<file path="src/rtl/lc3_instr_assembler.sv">
// Streaming LC-3 instruction encoder: packs one decoded request per handshake
// into a 16-bit word and writes it to program memory at an auto-incrementing pc.
module lc3_instr_assembler #(
  parameter logic [15:0] ORIGIN = 16'h3000
) (
  input  logic        clk,
  input  logic        rst,
  input  logic        org_valid,
  input  logic [15:0] org_addr,
  input  logic        req_valid,
  output logic        req_ready,
  input  logic [3:0]  req_op,
  input  logic [2:0]  req_dr,
  input  logic [2:0]  req_sr1,
  input  logic [2:0]  req_sr2,
  input  logic        req_imm_mode,
  input  logic [15:0] req_imm,
  output logic        mem_we,
  output logic [15:0] mem_addr,
  output logic [15:0] mem_wdata,
  input  logic        mem_ready,
  output logic        err,
  output logic [1:0]  err_code,
  output logic [15:0] count,
  output logic [1:0]  dbg_state
);

  // Handshakes: a transfer happens on a rising edge where valid && ready are
  // both high; the sender holds its payload stable until that edge.

  typedef enum logic [1:0] {S_IDLE, S_ENCODE, S_WRITE, S_ERROR} state_t;

  state_t      state, state_nxt;
  logic [15:0] pc;
  logic [3:0]  op_q;
  logic [2:0]  dr_q, sr1_q, sr2_q;
  logic        imm_mode_q;
  logic [15:0] imm_q;
  logic [15:0] off;
  logic [15:0] enc_word;
  logic [1:0]  enc_err;
  logic        fit5, fit6, fit9, fit11;
  logic        accept;

  assign accept = req_valid && req_ready;

  // PC-relative offset is measured from the incremented pc, modulo 2^16.
  assign off   = imm_q - (pc + 16'd1);
  assign fit9  = (&off[15:8])  || !(|off[15:8]);
  assign fit11 = (&off[15:10]) || !(|off[15:10]);
  assign fit5  = (&imm_q[15:4]) || !(|imm_q[15:4]);
  assign fit6  = (&imm_q[15:5]) || !(|imm_q[15:5]);

  always_comb begin
    enc_word = 16'h0000;
    enc_err  = 2'd0;
    case (op_q)
      4'b0001, 4'b0101: begin
        enc_word = {op_q, dr_q, sr1_q, imm_mode_q,
                    imm_mode_q ? imm_q[4:0] : {2'b00, sr2_q}};
        if (imm_mode_q && !fit5) enc_err = 2'd1;
      end
      4'b1001: enc_word = {op_q, dr_q, sr1_q, 6'b111111};
      4'b0000, 4'b0010, 4'b1010, 4'b1110, 4'b0011, 4'b1011: begin
        enc_word = {op_q, dr_q, off[8:0]};
        if (!fit9) enc_err = 2'd1;
      end
      4'b0110, 4'b0111: begin
        enc_word = {op_q, dr_q, sr1_q, imm_q[5:0]};
        if (!fit6) enc_err = 2'd1;
      end
      4'b1100: enc_word = {op_q, 3'b000, sr1_q, 6'b000000};
      4'b0100: begin
        if (imm_mode_q) begin
          enc_word = {op_q, 1'b1, off[10:0]};
          if (!fit11) enc_err = 2'd1;
        end else begin
          enc_word = {op_q, 1'b0, 2'b00, sr1_q, 6'b000000};
        end
      end
      4'b1111: begin
        enc_word = {op_q, 4'b0000, imm_q[7:0]};
        if (|imm_q[15:8]) enc_err = 2'd1;
      end
      default: enc_err = 2'd2;
    endcase
  end

  always_ff @(posedge clk) begin
    if (rst) state <= S_IDLE;
    else     state <= state_nxt;
  end

  always_comb begin
    state_nxt = state;
    case (state)
      S_IDLE:   if (accept) state_nxt = S_ENCODE;
      S_ENCODE: state_nxt = (enc_err != 2'd0) ? S_ERROR : S_WRITE;
      S_WRITE:  if (mem_ready) state_nxt = S_IDLE;
      S_ERROR:  state_nxt = S_IDLE;
      default:  state_nxt = S_IDLE;
    endcase
  end

  always_comb begin
    req_ready = 1'b0;
    mem_we    = 1'b0;
    err       = 1'b0;
    case (state)
      S_IDLE:  req_ready = !org_valid && !rst;
      S_WRITE: mem_we = 1'b1;
      S_ERROR: err = 1'b1;
      default: ;
    endcase
  end

  always_ff @(posedge clk) begin
    if (rst) begin
      pc         <= ORIGIN;
      count      <= 16'd0;
      mem_wdata  <= 16'd0;
      err_code   <= 2'd0;
      op_q       <= 4'd0;
      dr_q       <= 3'd0;
      sr1_q      <= 3'd0;
      sr2_q      <= 3'd0;
      imm_mode_q <= 1'b0;
      imm_q      <= 16'd0;
    end else begin
      case (state)
        S_IDLE: begin
          if (org_valid) begin
            pc    <= org_addr;
            count <= 16'd0;
          end else if (accept) begin
            op_q       <= req_op;
            dr_q       <= req_dr;
            sr1_q      <= req_sr1;
            sr2_q      <= req_sr2;
            imm_mode_q <= req_imm_mode;
            imm_q      <= req_imm;
          end
        end
        S_ENCODE: begin
          // A rejected request leaves the last written word visible.
          if (enc_err != 2'd0) err_code  <= enc_err;
          else                 mem_wdata <= enc_word;
        end
        S_WRITE: begin
          if (mem_ready) begin
            pc    <= pc + 16'd1;
            count <= count + 16'd1;
          end
        end
        default: ;
      endcase
    end
  end

  assign mem_addr  = pc;
  assign dbg_state = state;

endmodule
</file>
<file path="config.mk">
export PLATFORM = asap7
export DESIGN_NAME = lc3_instr_assembler
export DESIGN_NICKNAME = d
export VERILOG_FILES = /design/src/rtl/lc3_instr_assembler.sv
export SDC_FILE = /design/constraint.sdc
export NUM_CORES = 1
export LEC_CHECK = 0
export BUFFER_PORTS_ARGS = -buffer_cell BUFx2_ASAP7_75t_R
export CORE_ASPECT_RATIO = 1.25
export CORE_MARGIN = 2.5
export CORE_UTILIZATION = 53
export CORNER = BC
export DETAILED_ROUTE_END_ITERATION = 12
export GPL_ROUTABILITY_DRIVEN = 1
export HOLD_SLACK_MARGIN = 5.0
export PLACE_DENSITY = 0.9
export SYNTH_ARGS = -nofsm -noshare
export SYNTH_HDL_FRONTEND = slang
export SYNTH_SLANG_ARGS = --single-unit
</file>
<file path="constraint.sdc">
# times in ps, capacitances in fF
create_clock -name clk -period 420 [get_ports clk]
set_clock_uncertainty 10 [all_clocks]
set_input_delay 84 -clock clk [delete_from_list [all_inputs] [get_ports clk]]
set_output_delay 84 -clock clk [all_outputs]
set_load 5 [all_outputs]
</file>
# Word level (Yosys, flattened, before mapping)
# Index checks and enable logic that the tools add are counted.
# W data, S select, Z words.
dict set report classes {
  add_sub_neg 3
  eq_ne 19
  reduce_logical 36
  n_bitwise 2
  n_mux 23
}
# operator count
set op_table {}
lappend op_table {{$pmux W16 S7} 1}
lappend op_table {{$mux W16} 4}
lappend op_table {{$pmux W16 S2} 2}
lappend op_table {{$add A16 B1 Y16 const B} 2}
lappend op_table {{$eq A4 B4 Y1 const B} 6}
lappend op_table {{$eq A4 B3 Y1 const B} 4}
lappend op_table {{$reduce_or A8 Y1} 2}
lappend op_table {{$sub A16 B16 Y16} 1}
lappend op_table {{$mux W12} 1}
lappend op_table {{$pmux W2 S6} 1}
lappend op_table {{$reduce_and A12 Y1} 1}
lappend op_table {{$reduce_or A12 Y1} 1}
lappend op_table {{$reduce_or A6 Y1} 2}
lappend op_table {{$reduce_and A11 Y1} 1}
lappend op_table {{$reduce_or A11 Y1} 1}
lappend op_table {{$mux W1} 10}
lappend op_table {{$eq A4 B2 Y1 const B} 2}
lappend op_table {{$pmux W2 S4} 1}
lappend op_table {{$reduce_and A8 Y1} 1}
lappend op_table {{$logic_not A1 Y1} 7}
lappend op_table {{$ne A2 B2 Y1 const B} 3}
lappend op_table {{$reduce_and A2 Y1} 3}
lappend op_table {{$reduce_and A3 Y1} 2}
lappend op_table {{$reduce_and A6 Y1} 1}
lappend op_table {{other kinds (12)} 23}
dict set report totals {
  reg_bits 82
}

# Longest topological paths before layout
# Gate-level depths: netlist of run 1.
dict set report depth {
  ltp_word 11
  depth_mapped 18
  ltp_nobuf 15
}

# Worst setup path after synthesis of run 1
# OpenSTA, ideal clock, no wires.
dict set report synth_timing {
  path_kind {reg-to-reg}
  startpoint {reg pc[0] (netlist: mem_addr[0])}
  endpoint {reg mem_wdata[11]}
  period_less_slack_ps 444.6
  stages_incl_launch_ff 19
  n_path_buf 3
  t_arrival_ps 419.5
  setup_time_ps 15.1
  required_ps 394.9
  setup_slack_ps -24.6
  cell_sequence {DFFHQNx1 -> BUFx2 -> XNOR2x2 -> FAx1 -> FAx1 -> INVx1 -> OA22x2 -> AO221x1 -> OA211x2 -> OA21x2 -> OA211x2 -> XOR2x2 -> AND4x1 -> OA211x2 -> OR3x1 -> BUFx6f -> NAND2x2 -> BUFx12f -> AO21x1}
}
dict set report synth_between {
  elab_chain_cells 11
}
# element line
set synth_rtl {}
lappend synth_rtl {{from (decl)} 34} ;# logic [15:0] pc;
lappend synth_rtl {{from (signal assigned)} 133} ;# pc <= org_addr;
lappend synth_rtl {{from (signal assigned)} 151} ;# pc <= pc + 16'd1;
lappend synth_rtl {{$add A16 B1 Y16 *} 48} ;# assign off = imm_q - (pc + 16'd1);
lappend synth_rtl {{$sub A16 B16 Y16 *} 48}
lappend synth_rtl {{$reduce_or A6 Y1} 50} ;# assign fit11 = (&off[15:10]) || !(|off[15:10]);
lappend synth_rtl {{$logic_not A1 Y1} 50}
lappend synth_rtl {{$logic_or A1 B1 Y1} 50}
lappend synth_rtl {{$mux W1} 76} ;# if (!fit11) enc_err = 2'd1;
lappend synth_rtl {{$mux W1} 74} ;# if (imm_mode_q) begin
lappend synth_rtl {{$pmux W2 S6 *} 57} ;# case (op_q)
lappend synth_rtl {{$reduce_bool A2 Y1 *} 146} ;# if (enc_err != 2'd0) err_code <= enc_err;
lappend synth_rtl {{$not A1 Y1 (no line) *} --}
lappend synth_rtl {{$reduce_and A2 Y1 (no line) *} --}
lappend synth_rtl {{to (signal assigned)} 147} ;# else mem_wdata <= enc_word;
lappend synth_rtl {{to (decl)} 20} ;# output logic [15:0] mem_wdata,
# Mark *: on every way between the ends. The rest lies on a longest branch, timed or not.
# A chain may end at the register's enable or synchronous reset.

# Worst setup path after layout of run 1
dict set report layout_timing {
  startpoint {reg pc[0] (netlist: mem_addr[0])}
  endpoint {reg mem_wdata[6]}
}
dict set report layout_between {
  elab_chain_cells 11
}
# element line
set layout_rtl {}
lappend layout_rtl {{$add A16 B1 Y16 *} 48}
lappend layout_rtl {{$sub A16 B16 Y16 *} 48}
lappend layout_rtl {{$reduce_or A6 Y1} 50}
lappend layout_rtl {{$logic_not A1 Y1} 50}
lappend layout_rtl {{$logic_or A1 B1 Y1} 50}
lappend layout_rtl {{$mux W1} 76}
lappend layout_rtl {{$mux W1} 74}
lappend layout_rtl {{$pmux W2 S6} 57}
lappend layout_rtl {{$reduce_bool A2 Y1} 146}
lappend layout_rtl {{$not A1 Y1 (no line)} --}
lappend layout_rtl {{$reduce_and A2 Y1 (no line)} --}
# Marks and branches as above.

==> results.py, run 1 <==
metrics = {
    "pwr": {
        "combPwrFrac": 0.403,
        "p_leak_nw": 64.9,
        "peakVddDrop_v": 0.00335,
        "switchingPower_mw": 0.317,
        "internal_power_mw": 0.621,
        "p_seq_frac": 0.362,
        "power_density_nw_per_um2": 9580,
        "finalPower_mw": 0.939,
        "netSwitchingFraction": 0.338,
        "pwr-share-clk": 0.236,
    },
    "global_route": {
        "grt.overflow.total": 0,
        "grt_pass1_wl_um": 3040,
        "grt_max_degree": 49,
        "grt_usage": 0.0741,
        "first_global_vias": 6157,
    },
    "logic_synthesis": {
        "yosys_warnings": 1,
        "avgSynthCellArea_sq_um": 0.122,
        "netlist.area_leader.share": 0.278,
        "synth_fp_nets": 757,
        "synth-main-ff-cell": "DFFHQNx1",
        "netlist_top_cells_area": "DFFHQNx1 (28%), OA211x2 (7.5%), XNOR2x2 (6.7%)",
        "seq_area_frac_synth": 0.278,
        "async_flop_share": 0,
        "netlist_top_cells_count": "DFFHQNx1 (82), INVx1 (79), NAND2x1 (58)",
        "synth_area_leader_cell": "DFFHQNx1",
        "synth_most_common_cell": "DFFHQNx1",
        "ys_types": 40,
        "synth_cells": 704,
        "syn-cell-area_sq_um": 86.1,
        "ys_ff_latch": 82,
    },
    "clocking": {
        "clk_pin_slew_ps": 21,
        "cts_root_buffer": "BUFx4",
        "ctsHoldBuffers": 0,
        "cts_buffer_depth": 2,
        "clk_latency_ps": 49,
        "cts_sinks": 82,
        "cts_buffers": 9,
        "htree_levels": 3,
        "cts_tree": "built",
    },
    "place": {
        "place.port_buffers": 105,
        "hpwlAfterDp_um": 1570,
        "place.gp.congestion": 0.587,
        "placed_cell_area_sq_um": 95.3,
    },
    "sta": {
        "finalSetupTns_ps": 0,
        "maxSlewHeadroom": 0.669,
        "worst_slew_pin_slew_ps": 106,
        "rsz0062_at_grt": "yes",
        "fin_crit_sh": 0.999,
        "setup_viol": 0,
        "fmax_mhz": 2380,
        "final_max_slew_viol_count": 0,
        "hold_viol_final": 0,
        "post-route-min-period_ps": 420,
    },
    "setup_path": {
        "cp_max_fo": 6,
        "r2r_setup_slack_ps": 0.5,
        "cp_slowest_stage_delay_ps": 52,
        "cp-end-kind": "flip-flop",
        "critPathLaunchType": "flip-flop",
        "ff2ff_path_depth": 17,
        "cp_top_family": "compound AO/OA/AOI/OAI gates",
        "r2r-end": "mem_wdata[6]",
        "path_common_cell": "OA211x2",
        "slowest_stage": "DFFHQNx2",
        "crit_arrival_ps": 445,
        "worstPathRequired_ps": 445,
        "startpoint": "mem_addr[0]",
        "critical_path_class": "flip-flop to flip-flop",
        "cp_num_buf_inv": 3,
        "path_cells": "BUFx6f, OR3x1, AND2x2, FAx1, INVx1, OA22x2, AO221x1, OA211x2, OA21x2, OA211x2, XOR2x2, AND4x1, OA211x2, OR3x2, BUFx3, AND3x1, AOI211x1",
        "reg2reg_from": "mem_addr[0]",
    },
    "route": {
        "drtIter0Drc": 200,
        "route.detailed.drc": 0,
        "m3RoutedLength_um": 964,
        "postRouteAntennaNets": 0,
        "dr_wl_m4_um": 243,
        "avgRoutedWirePerCell_um": 2.16,
        "detail_route.wirelength_um": 1970,
        "vias": 6687,
        "drtPass1Iterations": 4,
        "vias_per_cell": 7.32,
        "m2_length_um": 649,
    },
    "run_status": {
        "outcome": "finished, final reports clean",
    },
    "floorplanning": {
        "fp-row-count": 52,
        "core-area_sq_um": 159,
        "initial_core_util": 0.541,
        "die_area_sq_um": 316,
        "chipWidth_um": 16.4,
        "ios": 106,
        "die_y_um": 19.2,
    },
    "worst_hold_path": {
        "min_path_type": "flip-flop to flip-flop",
        "holdPathEnd": "err_code[1]",
        "hold-path-cell-count": 1,
        "hp-start": "err_code[1]",
    },
    "job": {
        "maxCapViolations": 0,
    },
    "final_layout": {
        "antenna_cells": 0,
        "utilization": 0.616,
        "finalNetCount": 857,
        "fin_area_sq_um": 98.0,
        "final_layout_size_suffix_gt1_frac": 0.439,
        "syn_to_final_growth_pct": 13.9,
    },
}
## worst register-to-register path: stages, from the launching register on
cell      delay [ps]
DFFHQNx2          52
BUFx6f            19
OR3x1             21
AND2x2            19
FAx1              19
INVx1             15
OA22x2            21
AO221x1           24
OA211x2           26
OA21x2            20
OA211x2           23
XOR2x2            20
AND4x1            12
OA211x2           24
OR3x2             34
BUFx3             23
AND3x1            13
AOI211x1          11
## stage by stage
stage	setup WS (ps)	hold WS [ps]	instances
floorplan	-18.6	27.9	704
CTS	0.580	30.5	911
global route	-9.81	32.4	913
global placement	-3.23	29.9	891
finish	0.478	30.2	913
detailed placement	-9.90	29.9	891
## placed cells by master (no fill, tap or decap), drive strengths merged
cell / count
OA31: 4
XNOR2: 38
AND3: 47
OAI21: 16
NAND3: 1
OA21: 20
OR2: 18
DFFHQN: 82
AO32: 7
MAJ: 7
AND4: 10
NOR3: 3
AOI221: 2
AO22: 1
AND5: 1
FA: 2
OR5: 5
NOR2: 18
AO221: 7
AOI211: 17
AO211: 2
OA211: 55
AO21: 51
BUF: 152
OR3: 27
NAND2: 60
AOI21: 11
OA22: 9
XOR2: 10
AND2: 29
INV: 83
OR4: 14
## timing repair
item / in CTS / in global routing
pin swaps: 2 / 3
gates cloned: 1 / 1
setup buffers: 3 / 1
setup endpoints to repair: 17 / 19
gates resized for setup: 2 / 2
## registers in the layout (all words and copies together) (netlist names), 2 cells and up
| name | count |
|---|---|
| sr1_q | 3 |
| mem_wdata | 16 |
| sr2_q | 3 |
| dr_q | 3 |
| err_code | 2 |
| imm_q | 16 |
| mem_addr | 16 |
| count | 16 |
| dbg_state | 2 |
| op_q | 4 |
## worst max-delay path by stage
stage / to / cells past startpoint
after global placement: mem_wdata[1] / 16
final: mem_wdata[6] / 17
after floorplan: mem_wdata[11] / 18
after CTS: err_code[0] / 16
after global routing: mem_wdata[12] / 17
after detailed placement: mem_wdata[1] / 16
## cell families (layout without fill, tap and decap cells)
logic type | after synthesis | in the layout | synth area share
buffers and inverters | 131 | 235 | 0.0901
DFF | 82 | 82 | 0.278
adders and majority gates | 9 | 9 | 0.0154
AOI/OAI and AO/OA | 202 | 202 | 0.280
and+or+nand+nor | 232 | 233 | 0.247
xor gates and xnor gates | 48 | 48 | 0.0898
## cell type report
type | count | area, sq um
clock buffers | 12 | 1.66
clock inverters | 4 | 0.365
fillers | 843 | 61.2
inverters | 79 | 3.46
multi-input cells | 492 | 54.6
flip-flops and latches | 82 | 23.9
well taps | 104 | 3.03
repair buffers | 140 | 10.9
## metal layers
layer / share of wire / vias up / global-route usage
M5: 0.057 / 0 / 0.0278
M3: 0.49 / 445 / 0.151
M2: 0.33 / 3506 / 0.148
M6: 0 / 0 / 0
M4: 0.12 / 85 / 0.0335
M7: 0 / - / 0
M1: - / 2651 / -
## power by group through the flow
stage	clock (mW)	combinational (mW)	sequential (mW)
finish	0.221	0.378	0.339
global route	0.231	0.393	0.341
CTS	0.223	0.375	0.339
detailed placement	0	0.371	0.351
global placement	0	0.367	0.351
floorplan	0	0.323	0.343
Power figures use the tool's default switching activity.
==> inputs of run 2 (changes only) <==
--- a/config.mk
+++ b/config.mk
@@ -12,8 +12,9 @@
 export CORNER = BC
 export DETAILED_ROUTE_END_ITERATION = 12
 export GPL_ROUTABILITY_DRIVEN = 1
+export GPL_TIMING_DRIVEN = 1
 export HOLD_SLACK_MARGIN = 5.0
-export PLACE_DENSITY = 0.9
+export PLACE_DENSITY = 0.8
 export SYNTH_ARGS = -nofsm -noshare
 export SYNTH_HDL_FRONTEND = slang
 export SYNTH_SLANG_ARGS = --single-unit
==> run 2 against run 1 <==
  * The run now ends with negative setup slack unresolved
  * Via count up 1.9%
  * Sequential power barely moved
  * Cell area up 1.9%
  * Largest cell class unchanged
  * Maximum frequency shrank 1.3%
  * Wire length is 5.5% higher
  * Hold slack improved by 0.27 ps
==> results.py, run 2 (same netlist as run 1, synthesis figures left out) <==
metrics = {
    "route": {
        "drtIter0Drc": 168,
        "m2_length_um": 692,
        "m3RoutedLength_um": 1020,
        "vias_per_cell": 7.38,
        "vias": 6816,
        "dr_wl_m4_um": 262,
        "detail_route.wirelength_um": 2080,
        "avgRoutedWirePerCell_um": 2.25,
        "drtPass1Iterations": 4,
        "postRouteAntennaNets": 0,
        "route.detailed.drc": 0,
    },
    "clocking": {
        "cts_buffer_depth": 2,
        "ctsHoldBuffers": 0,
        "clk_latency_ps": 50,
        "clk_pin_slew_ps": 20,
        "cts_tree": "built",
        "cts_root_buffer": "BUFx4",
        "htree_levels": 3,
        "cts_sinks": 82,
        "cts_buffers": 9,
    },
    "job": {
        "maxCapViolations": 0,
    },
    "global_route": {
        "grt_max_degree": 49,
        "grt.overflow.total": 0,
        "grt_usage": 0.0780,
        "grt_pass1_wl_um": 3180,
        "first_global_vias": 6351,
    },
    "sta": {
        "post-route-min-period_ps": 425,
        "rsz0062_at_grt": "yes",
        "maxSlewHeadroom": 0.716,
        "fmax_mhz": 2350,
        "setup_viol": 17,
        "finalSetupTns_ps": -67.9,
        "worst_slew_pin_slew_ps": 90.9,
        "hold_viol_final": 0,
        "fin_crit_sh": 1.01,
        "final_max_slew_viol_count": 0,
        "hold-worst-slack_ps": 30.4,
        "finalWorstSetupSlack_ps": -5.09,
    },
    "setup_path": {
        "critPathLaunchType": "flip-flop",
        "critical_path_class": "flip-flop to flip-flop",
        "worstPathRequired_ps": 447,
        "crit_arrival_ps": 452,
        "cp-end-kind": "flip-flop",
        "cp_max_fo": 9,
    },
    "pwr": {
        "power_density_nw_per_um2": 10000,
        "p_leak_nw": 67.4,
        "peakVddDrop_v": 0.00422,
    },
    "final_layout": {
        "final_common_cell": "BUFx2",
        "final_layout_size_suffix_gt1_frac": 0.444,
        "final_cell_mix": "BUFx2 (105), DFFHQNx1 (81), INVx1 (79)",
        "finalNetCount": 868,
        "antenna_cells": 0,
        "syn_to_final_growth_pct": 16.1,
        "layout.cells.non_filler": 923,
        "nFillCells": 826,
    },
    "floorplanning": {
        "die_area_sq_um": 316,
        "die_y_um": 19.2,
        "chipWidth_um": 16.4,
        "fp-row-count": 52,
        "ios": 106,
        "core-area_sq_um": 159,
        "initial_core_util": 0.541,
    },
    "place": {
        "place.gp.congestion": 0.595,
        "place_inst": 902,
        "place.port_buffers": 105,
        "pre_cts_slack_ps": -8.94,
        "hpwlAfterDp_um": 1660,
    },
    "run_status": {
        "violations": "negative setup slack",
        "outcome": "complete, but fails checks",
    },
    "worst_hold_path": {
        "min_path_type": "flip-flop to flip-flop",
    },
}
## run 2: layout make-up
cell class,count,area (sq um),area share
multi-input cells,491,54.5,0.545
flip-flops and latches,82,23.9,0.239
clock inverters,2,0.394,0.00394
inverters,79,3.46,0.0346
repair buffers,152,12.2,0.122
well taps,104,3.03,0.0304
clock buffers,13,2.46,0.0247
## run 2: path summary, 6_finish.rpt
| path | from | slack, ps | endpoint | cells after the start |
|---|---|---|---|---|
| setup / recovery | mem_addr[0] | -5 | mem_wdata[3] | 18 |
| hold / removal | err_code[1] | 30 | err_code[1] | 1 |
| setup reg to reg | mem_addr[0] | -5 | mem_wdata[3] | 18 |
| hold reg to reg | err_code[1] | 30 | err_code[1] | 1 |
## run 2: timing repair
action                     in CTS  in global routing
setup endpoints to repair      15                 19
resized for setup               5                  3
cloned                          0                  1
setup buffers                   1                  4
pin swaps                       3                  0
hold endpoints to repair        0                  0
## run 2: routing by layer
metal,up-vias,part of all wire,track usage
M1,2670,-,-
M2,3634,0.33,0.153
M3,429,0.49,0.162
M4,83,0.13,0.0377
M5,0,0.049,0.0270
M6,0,0,0
M7,-,0,0
## run 2: stage by stage
| step | instance area [sq um] | power (mW) | util |
|---|---|---|---|
| 6_report | 99.9 | 1.00 | 0.627 |
| 5_1_grt | 99.9 | 1.03 | 0.627 |
| 4_1_cts | 99.4 | 0.996 | 0.624 |
| 3_5_place_dp | 96.3 | 0.725 | 0.605 |
| 3_3_place_gp | 96.3 | 0.721 | 0.605 |
| 2_1_floorplan | 86.2 | 0.667 | - |
## run 2: power breakdown
part | switching (mW) | internal [mW]
combinational | 0.184 | 0.198
sequential | 0.0227 | 0.319
clock | 0.114 | 0.165
## run 2: worst max-delay path: stages, from the launching register on
cell	delay (ps)
DFFHQNx2	52
BUFx6f	18
OR3x1	21
AND2x2	20
FAx1	21
INVx1	15
OA22x2	21
AO221x1	24
OA211x2	26
OA21x2	20
OA211x2	22
XOR2x2	20
AND4x1	12
OA211x2	24
OR3x1	22
BUFx6f	16
BUFx6f	17
AND3x1	14
AOI211x1	11
==> inputs of run 3 (changes only) <==
--- a/config.mk
+++ b/config.mk
@@ -5,6 +5,7 @@
 export SDC_FILE = /design/constraint.sdc
 export NUM_CORES = 1
 export LEC_CHECK = 0
+export ABC_AREA = 1
 export BUFFER_PORTS_ARGS = -buffer_cell BUFx2_ASAP7_75t_R
 export CORE_ASPECT_RATIO = 1.25
 export CORE_MARGIN = 2.5
@@ -14,7 +15,8 @@
 export GPL_ROUTABILITY_DRIVEN = 1
 export GPL_TIMING_DRIVEN = 1
 export HOLD_SLACK_MARGIN = 5.0
-export PLACE_DENSITY = 0.8
+export PLACE_DENSITY = 0.79
+export SKIP_CTS_REPAIR_TIMING = 1
 export SYNTH_ARGS = -nofsm -noshare
 export SYNTH_HDL_FRONTEND = slang
 export SYNTH_SLANG_ARGS = --single-unit
==> run 3 against run 2 <==
  * The run now ends clean
  * Sequential share of layout area is 0.084 points higher
  * Cell count grew 5.0%
  * Non-clock buffer count is 30 lower
  * Global-route usage down 0.76 points
  * Maximum frequency increased by 5.5%
  * Wire length shrank 12%
  * Via count is 8.7% lower
  * Combinational power up 27%
  * Critical endpoint unchanged
  * Highest routed layer unchanged
==> results.py, run 3 <==
metrics = {
    "sta": {
        "final_max_slew_viol_count": 0,
        "worst_slew_pin_slew_ps": 119,
        "maxSlewHeadroom": 0.627,
        "rsz0062_at_grt": "no",
        "setup_viol": 0,
        "hold_viol_final": 0,
        "fin_crit_sh": 0.960,
        "post-route-min-period_ps": 403,
        "finalSetupTns_ps": 0,
        "fmax_mhz": 2480,
    },
    "final_layout": {
        "utilization": 0.619,
        "final_common_cell": "INVx1",
        "finalNetCount": 915,
        "syn_to_final_growth_pct": 13.8,
        "nFillCells": 939,
        "fin_area_sq_um": 99.6,
        "final_layout_size_suffix_gt1_frac": 0.364,
        "final_cell_mix": "INVx1 (141), BUFx2 (105), DFFHQNx1 (81)",
        "antenna_cells": 0,
    },
    "logic_synthesis": {
        "synth_most_common_cell": "INVx1",
        "syn-cell-area_sq_um": 87.5,
        "netlist.area_leader.share": 0.273,
        "netlist_top_cells_count": "INVx1 (141), DFFHQNx1 (82), OA21x2 (80)",
        "ys_ff_latch": 82,
        "async_flop_share": 0,
        "synth-main-ff-cell": "DFFHQNx1",
        "seq_area_frac_synth": 0.273,
        "ys_types": 34,
        "synth_fp_nets": 809,
        "yosys_warnings": 1,
        "netlist_top_cells_area": "DFFHQNx1 (27%), OA21x2 (9.3%), INVx1 (7.0%)",
        "avgSynthCellArea_sq_um": 0.116,
        "synth_area_leader_cell": "DFFHQNx1",
        "synth_cells": 756,
    },
    "place": {
        "place.port_buffers": 105,
        "place.gp.congestion": 0.579,
        "hpwlAfterDp_um": 1530,
        "placed_cell_area_sq_um": 97.0,
    },
    "route": {
        "m3RoutedLength_um": 872,
        "m2_length_um": 682,
        "detail_route.wirelength_um": 1830,
        "drtPass1Iterations": 4,
        "dr_wl_m4_um": 200,
        "drtIter0Drc": 69,
        "route.detailed.drc": 0,
        "postRouteAntennaNets": 0,
        "vias": 6224,
        "vias_per_cell": 6.42,
        "avgRoutedWirePerCell_um": 1.88,
    },
    "pwr": {
        "peakVddDrop_v": 0.00330,
        "p_leak_nw": 64.9,
        "power_density_nw_per_um2": 10600,
    },
    "setup_path": {
        "startpoint": "mem_addr[0]",
        "crit_arrival_ps": 429,
        "critical_path_class": "flip-flop to flip-flop",
        "reg2reg_from": "mem_addr[0]",
        "path_cells": "NOR2x2, NAND2x2, NOR2x2, XOR2x1, XOR2x2, OAI21x1, OAI21x1, NOR2x1, XOR2x2, NOR2x1, NAND2x1, INVx2, NAND2x1, AOI21x1, NAND2x2, BUFx6f, OAI21x1, AOI21x1",
        "worstPathRequired_ps": 446,
        "cp_max_fo": 15,
        "slowest_stage": "DFFHQNx1",
        "r2r-end": "mem_wdata[3]",
        "critPathLaunchType": "flip-flop",
        "path_common_cell": "OAI21x1",
        "cp_slowest_stage_delay_ps": 50,
        "ff2ff_path_depth": 18,
        "r2r_setup_slack_ps": 17,
        "cp-end-kind": "flip-flop",
    },
    "global_route": {
        "grt_pass1_wl_um": 2880,
        "grt_usage": 0.0704,
        "grt.overflow.total": 0,
        "first_global_vias": 5830,
        "grt_max_degree": 48,
    },
    "worst_hold_path": {
        "hold-path-cell-count": 1,
        "holdPathEnd": "dr_q[2]",
        "min_path_type": "flip-flop to flip-flop",
        "hp-start": "dr_q[2]",
    },
    "clocking": {
        "cts_buffer_depth": 2,
        "htree_levels": 3,
        "cts_buffers": 9,
        "clk_pin_slew_ps": 20,
        "cts_root_buffer": "BUFx4",
        "clk_latency_ps": 48,
        "cts_sinks": 82,
        "cts_tree": "built",
    },
    "job": {
        "maxCapViolations": 0,
    },
    "floorplanning": {
        "chipWidth_um": 16.5,
        "die_area_sq_um": 319,
        "core-area_sq_um": 161,
        "die_y_um": 19.4,
        "fp-row-count": 52,
        "initial_core_util": 0.544,
        "ios": 106,
    },
    "run_status": {
        "outcome": "finished, final reports clean",
    },
}
## run 3: layout make-up
type	count	area, sq um	share of cell area
multi-input cells	499	54.7	0.549
flip-flops and latches	82	23.9	0.240
repair buffers	122	9.32	0.0936
inverters	148	6.59	0.0662
well taps	104	3.03	0.0305
clock buffers	11	1.79	0.0180
clock inverters	3	0.219	0.00220
## run 3: metrics by stage
step / instances / hold WS, ps / worst slack [ps] / power (mW)
floorplan: 756 / 27.5 / 29.5 / 0.776
global placement: 950 / 28.8 / 13.8 / 0.831
detailed placement: 950 / 29.0 / 8.85 / 0.833
CTS: 964 / 29.3 / 7.17 / 1.05
global route: 969 / 30.1 / 3.03 / 1.09
finish: 969 / 29.3 / 16.9 / 1.05
## run 3: logic make-up after synthesis
family,count (synthesis),synth area share
and+or+nand+nor,232,0.275
AOI/OAI and AO/OA,233,0.288
buffers and inverters,175,0.102
DFF,82,0.273
adders and majority gates,4,0.00767
xor gates and xnor gates,30,0.0553
## run 3: how the worst max path moves through the flow
stage / to / slack [ps] / cells past startpoint
finish: mem_wdata[3] / 17 / 18
global route: mem_wdata[1] / 3 / 18
CTS: mem_wdata[5] / 7 / 17
detailed placement: mem_wdata[3] / 9 / 17
global placement: mem_wdata[0] / 14 / 17
floorplan: mem_wdata[6] / 29 / 18
## run 3: critical path, delay by kind of cell, from the launching register on
| family | cells | cell delay (ps) |
|---|---|---|
| AO/OA/AOI/OAI | 5 | 71 |
| flip-flops | 1 | 50 |
| XOR/XNOR | 3 | 90 |
| buffers and inverters | 2 | 30 |
| AND/OR/NAND/NOR | 8 | 129 |
## run 3: power by group
part,internal (mW),total [mW],leakage [nW],switching [mW]
Sequential,0.325,0.345,13.4,0.0202
Clock,0.118,0.224,1.74,0.106
Combinational,0.197,0.485,49.8,0.288
## run 3: routing by layer
layer,vias up,share of wire,global-route usage
M6,0,0,0
M2,3256,0.37,0.148
M3,277,0.48,0.141
M7,-,0,0
M5,0,0.038,0.0219
M4,58,0.11,0.0320
M1,2633,-,-
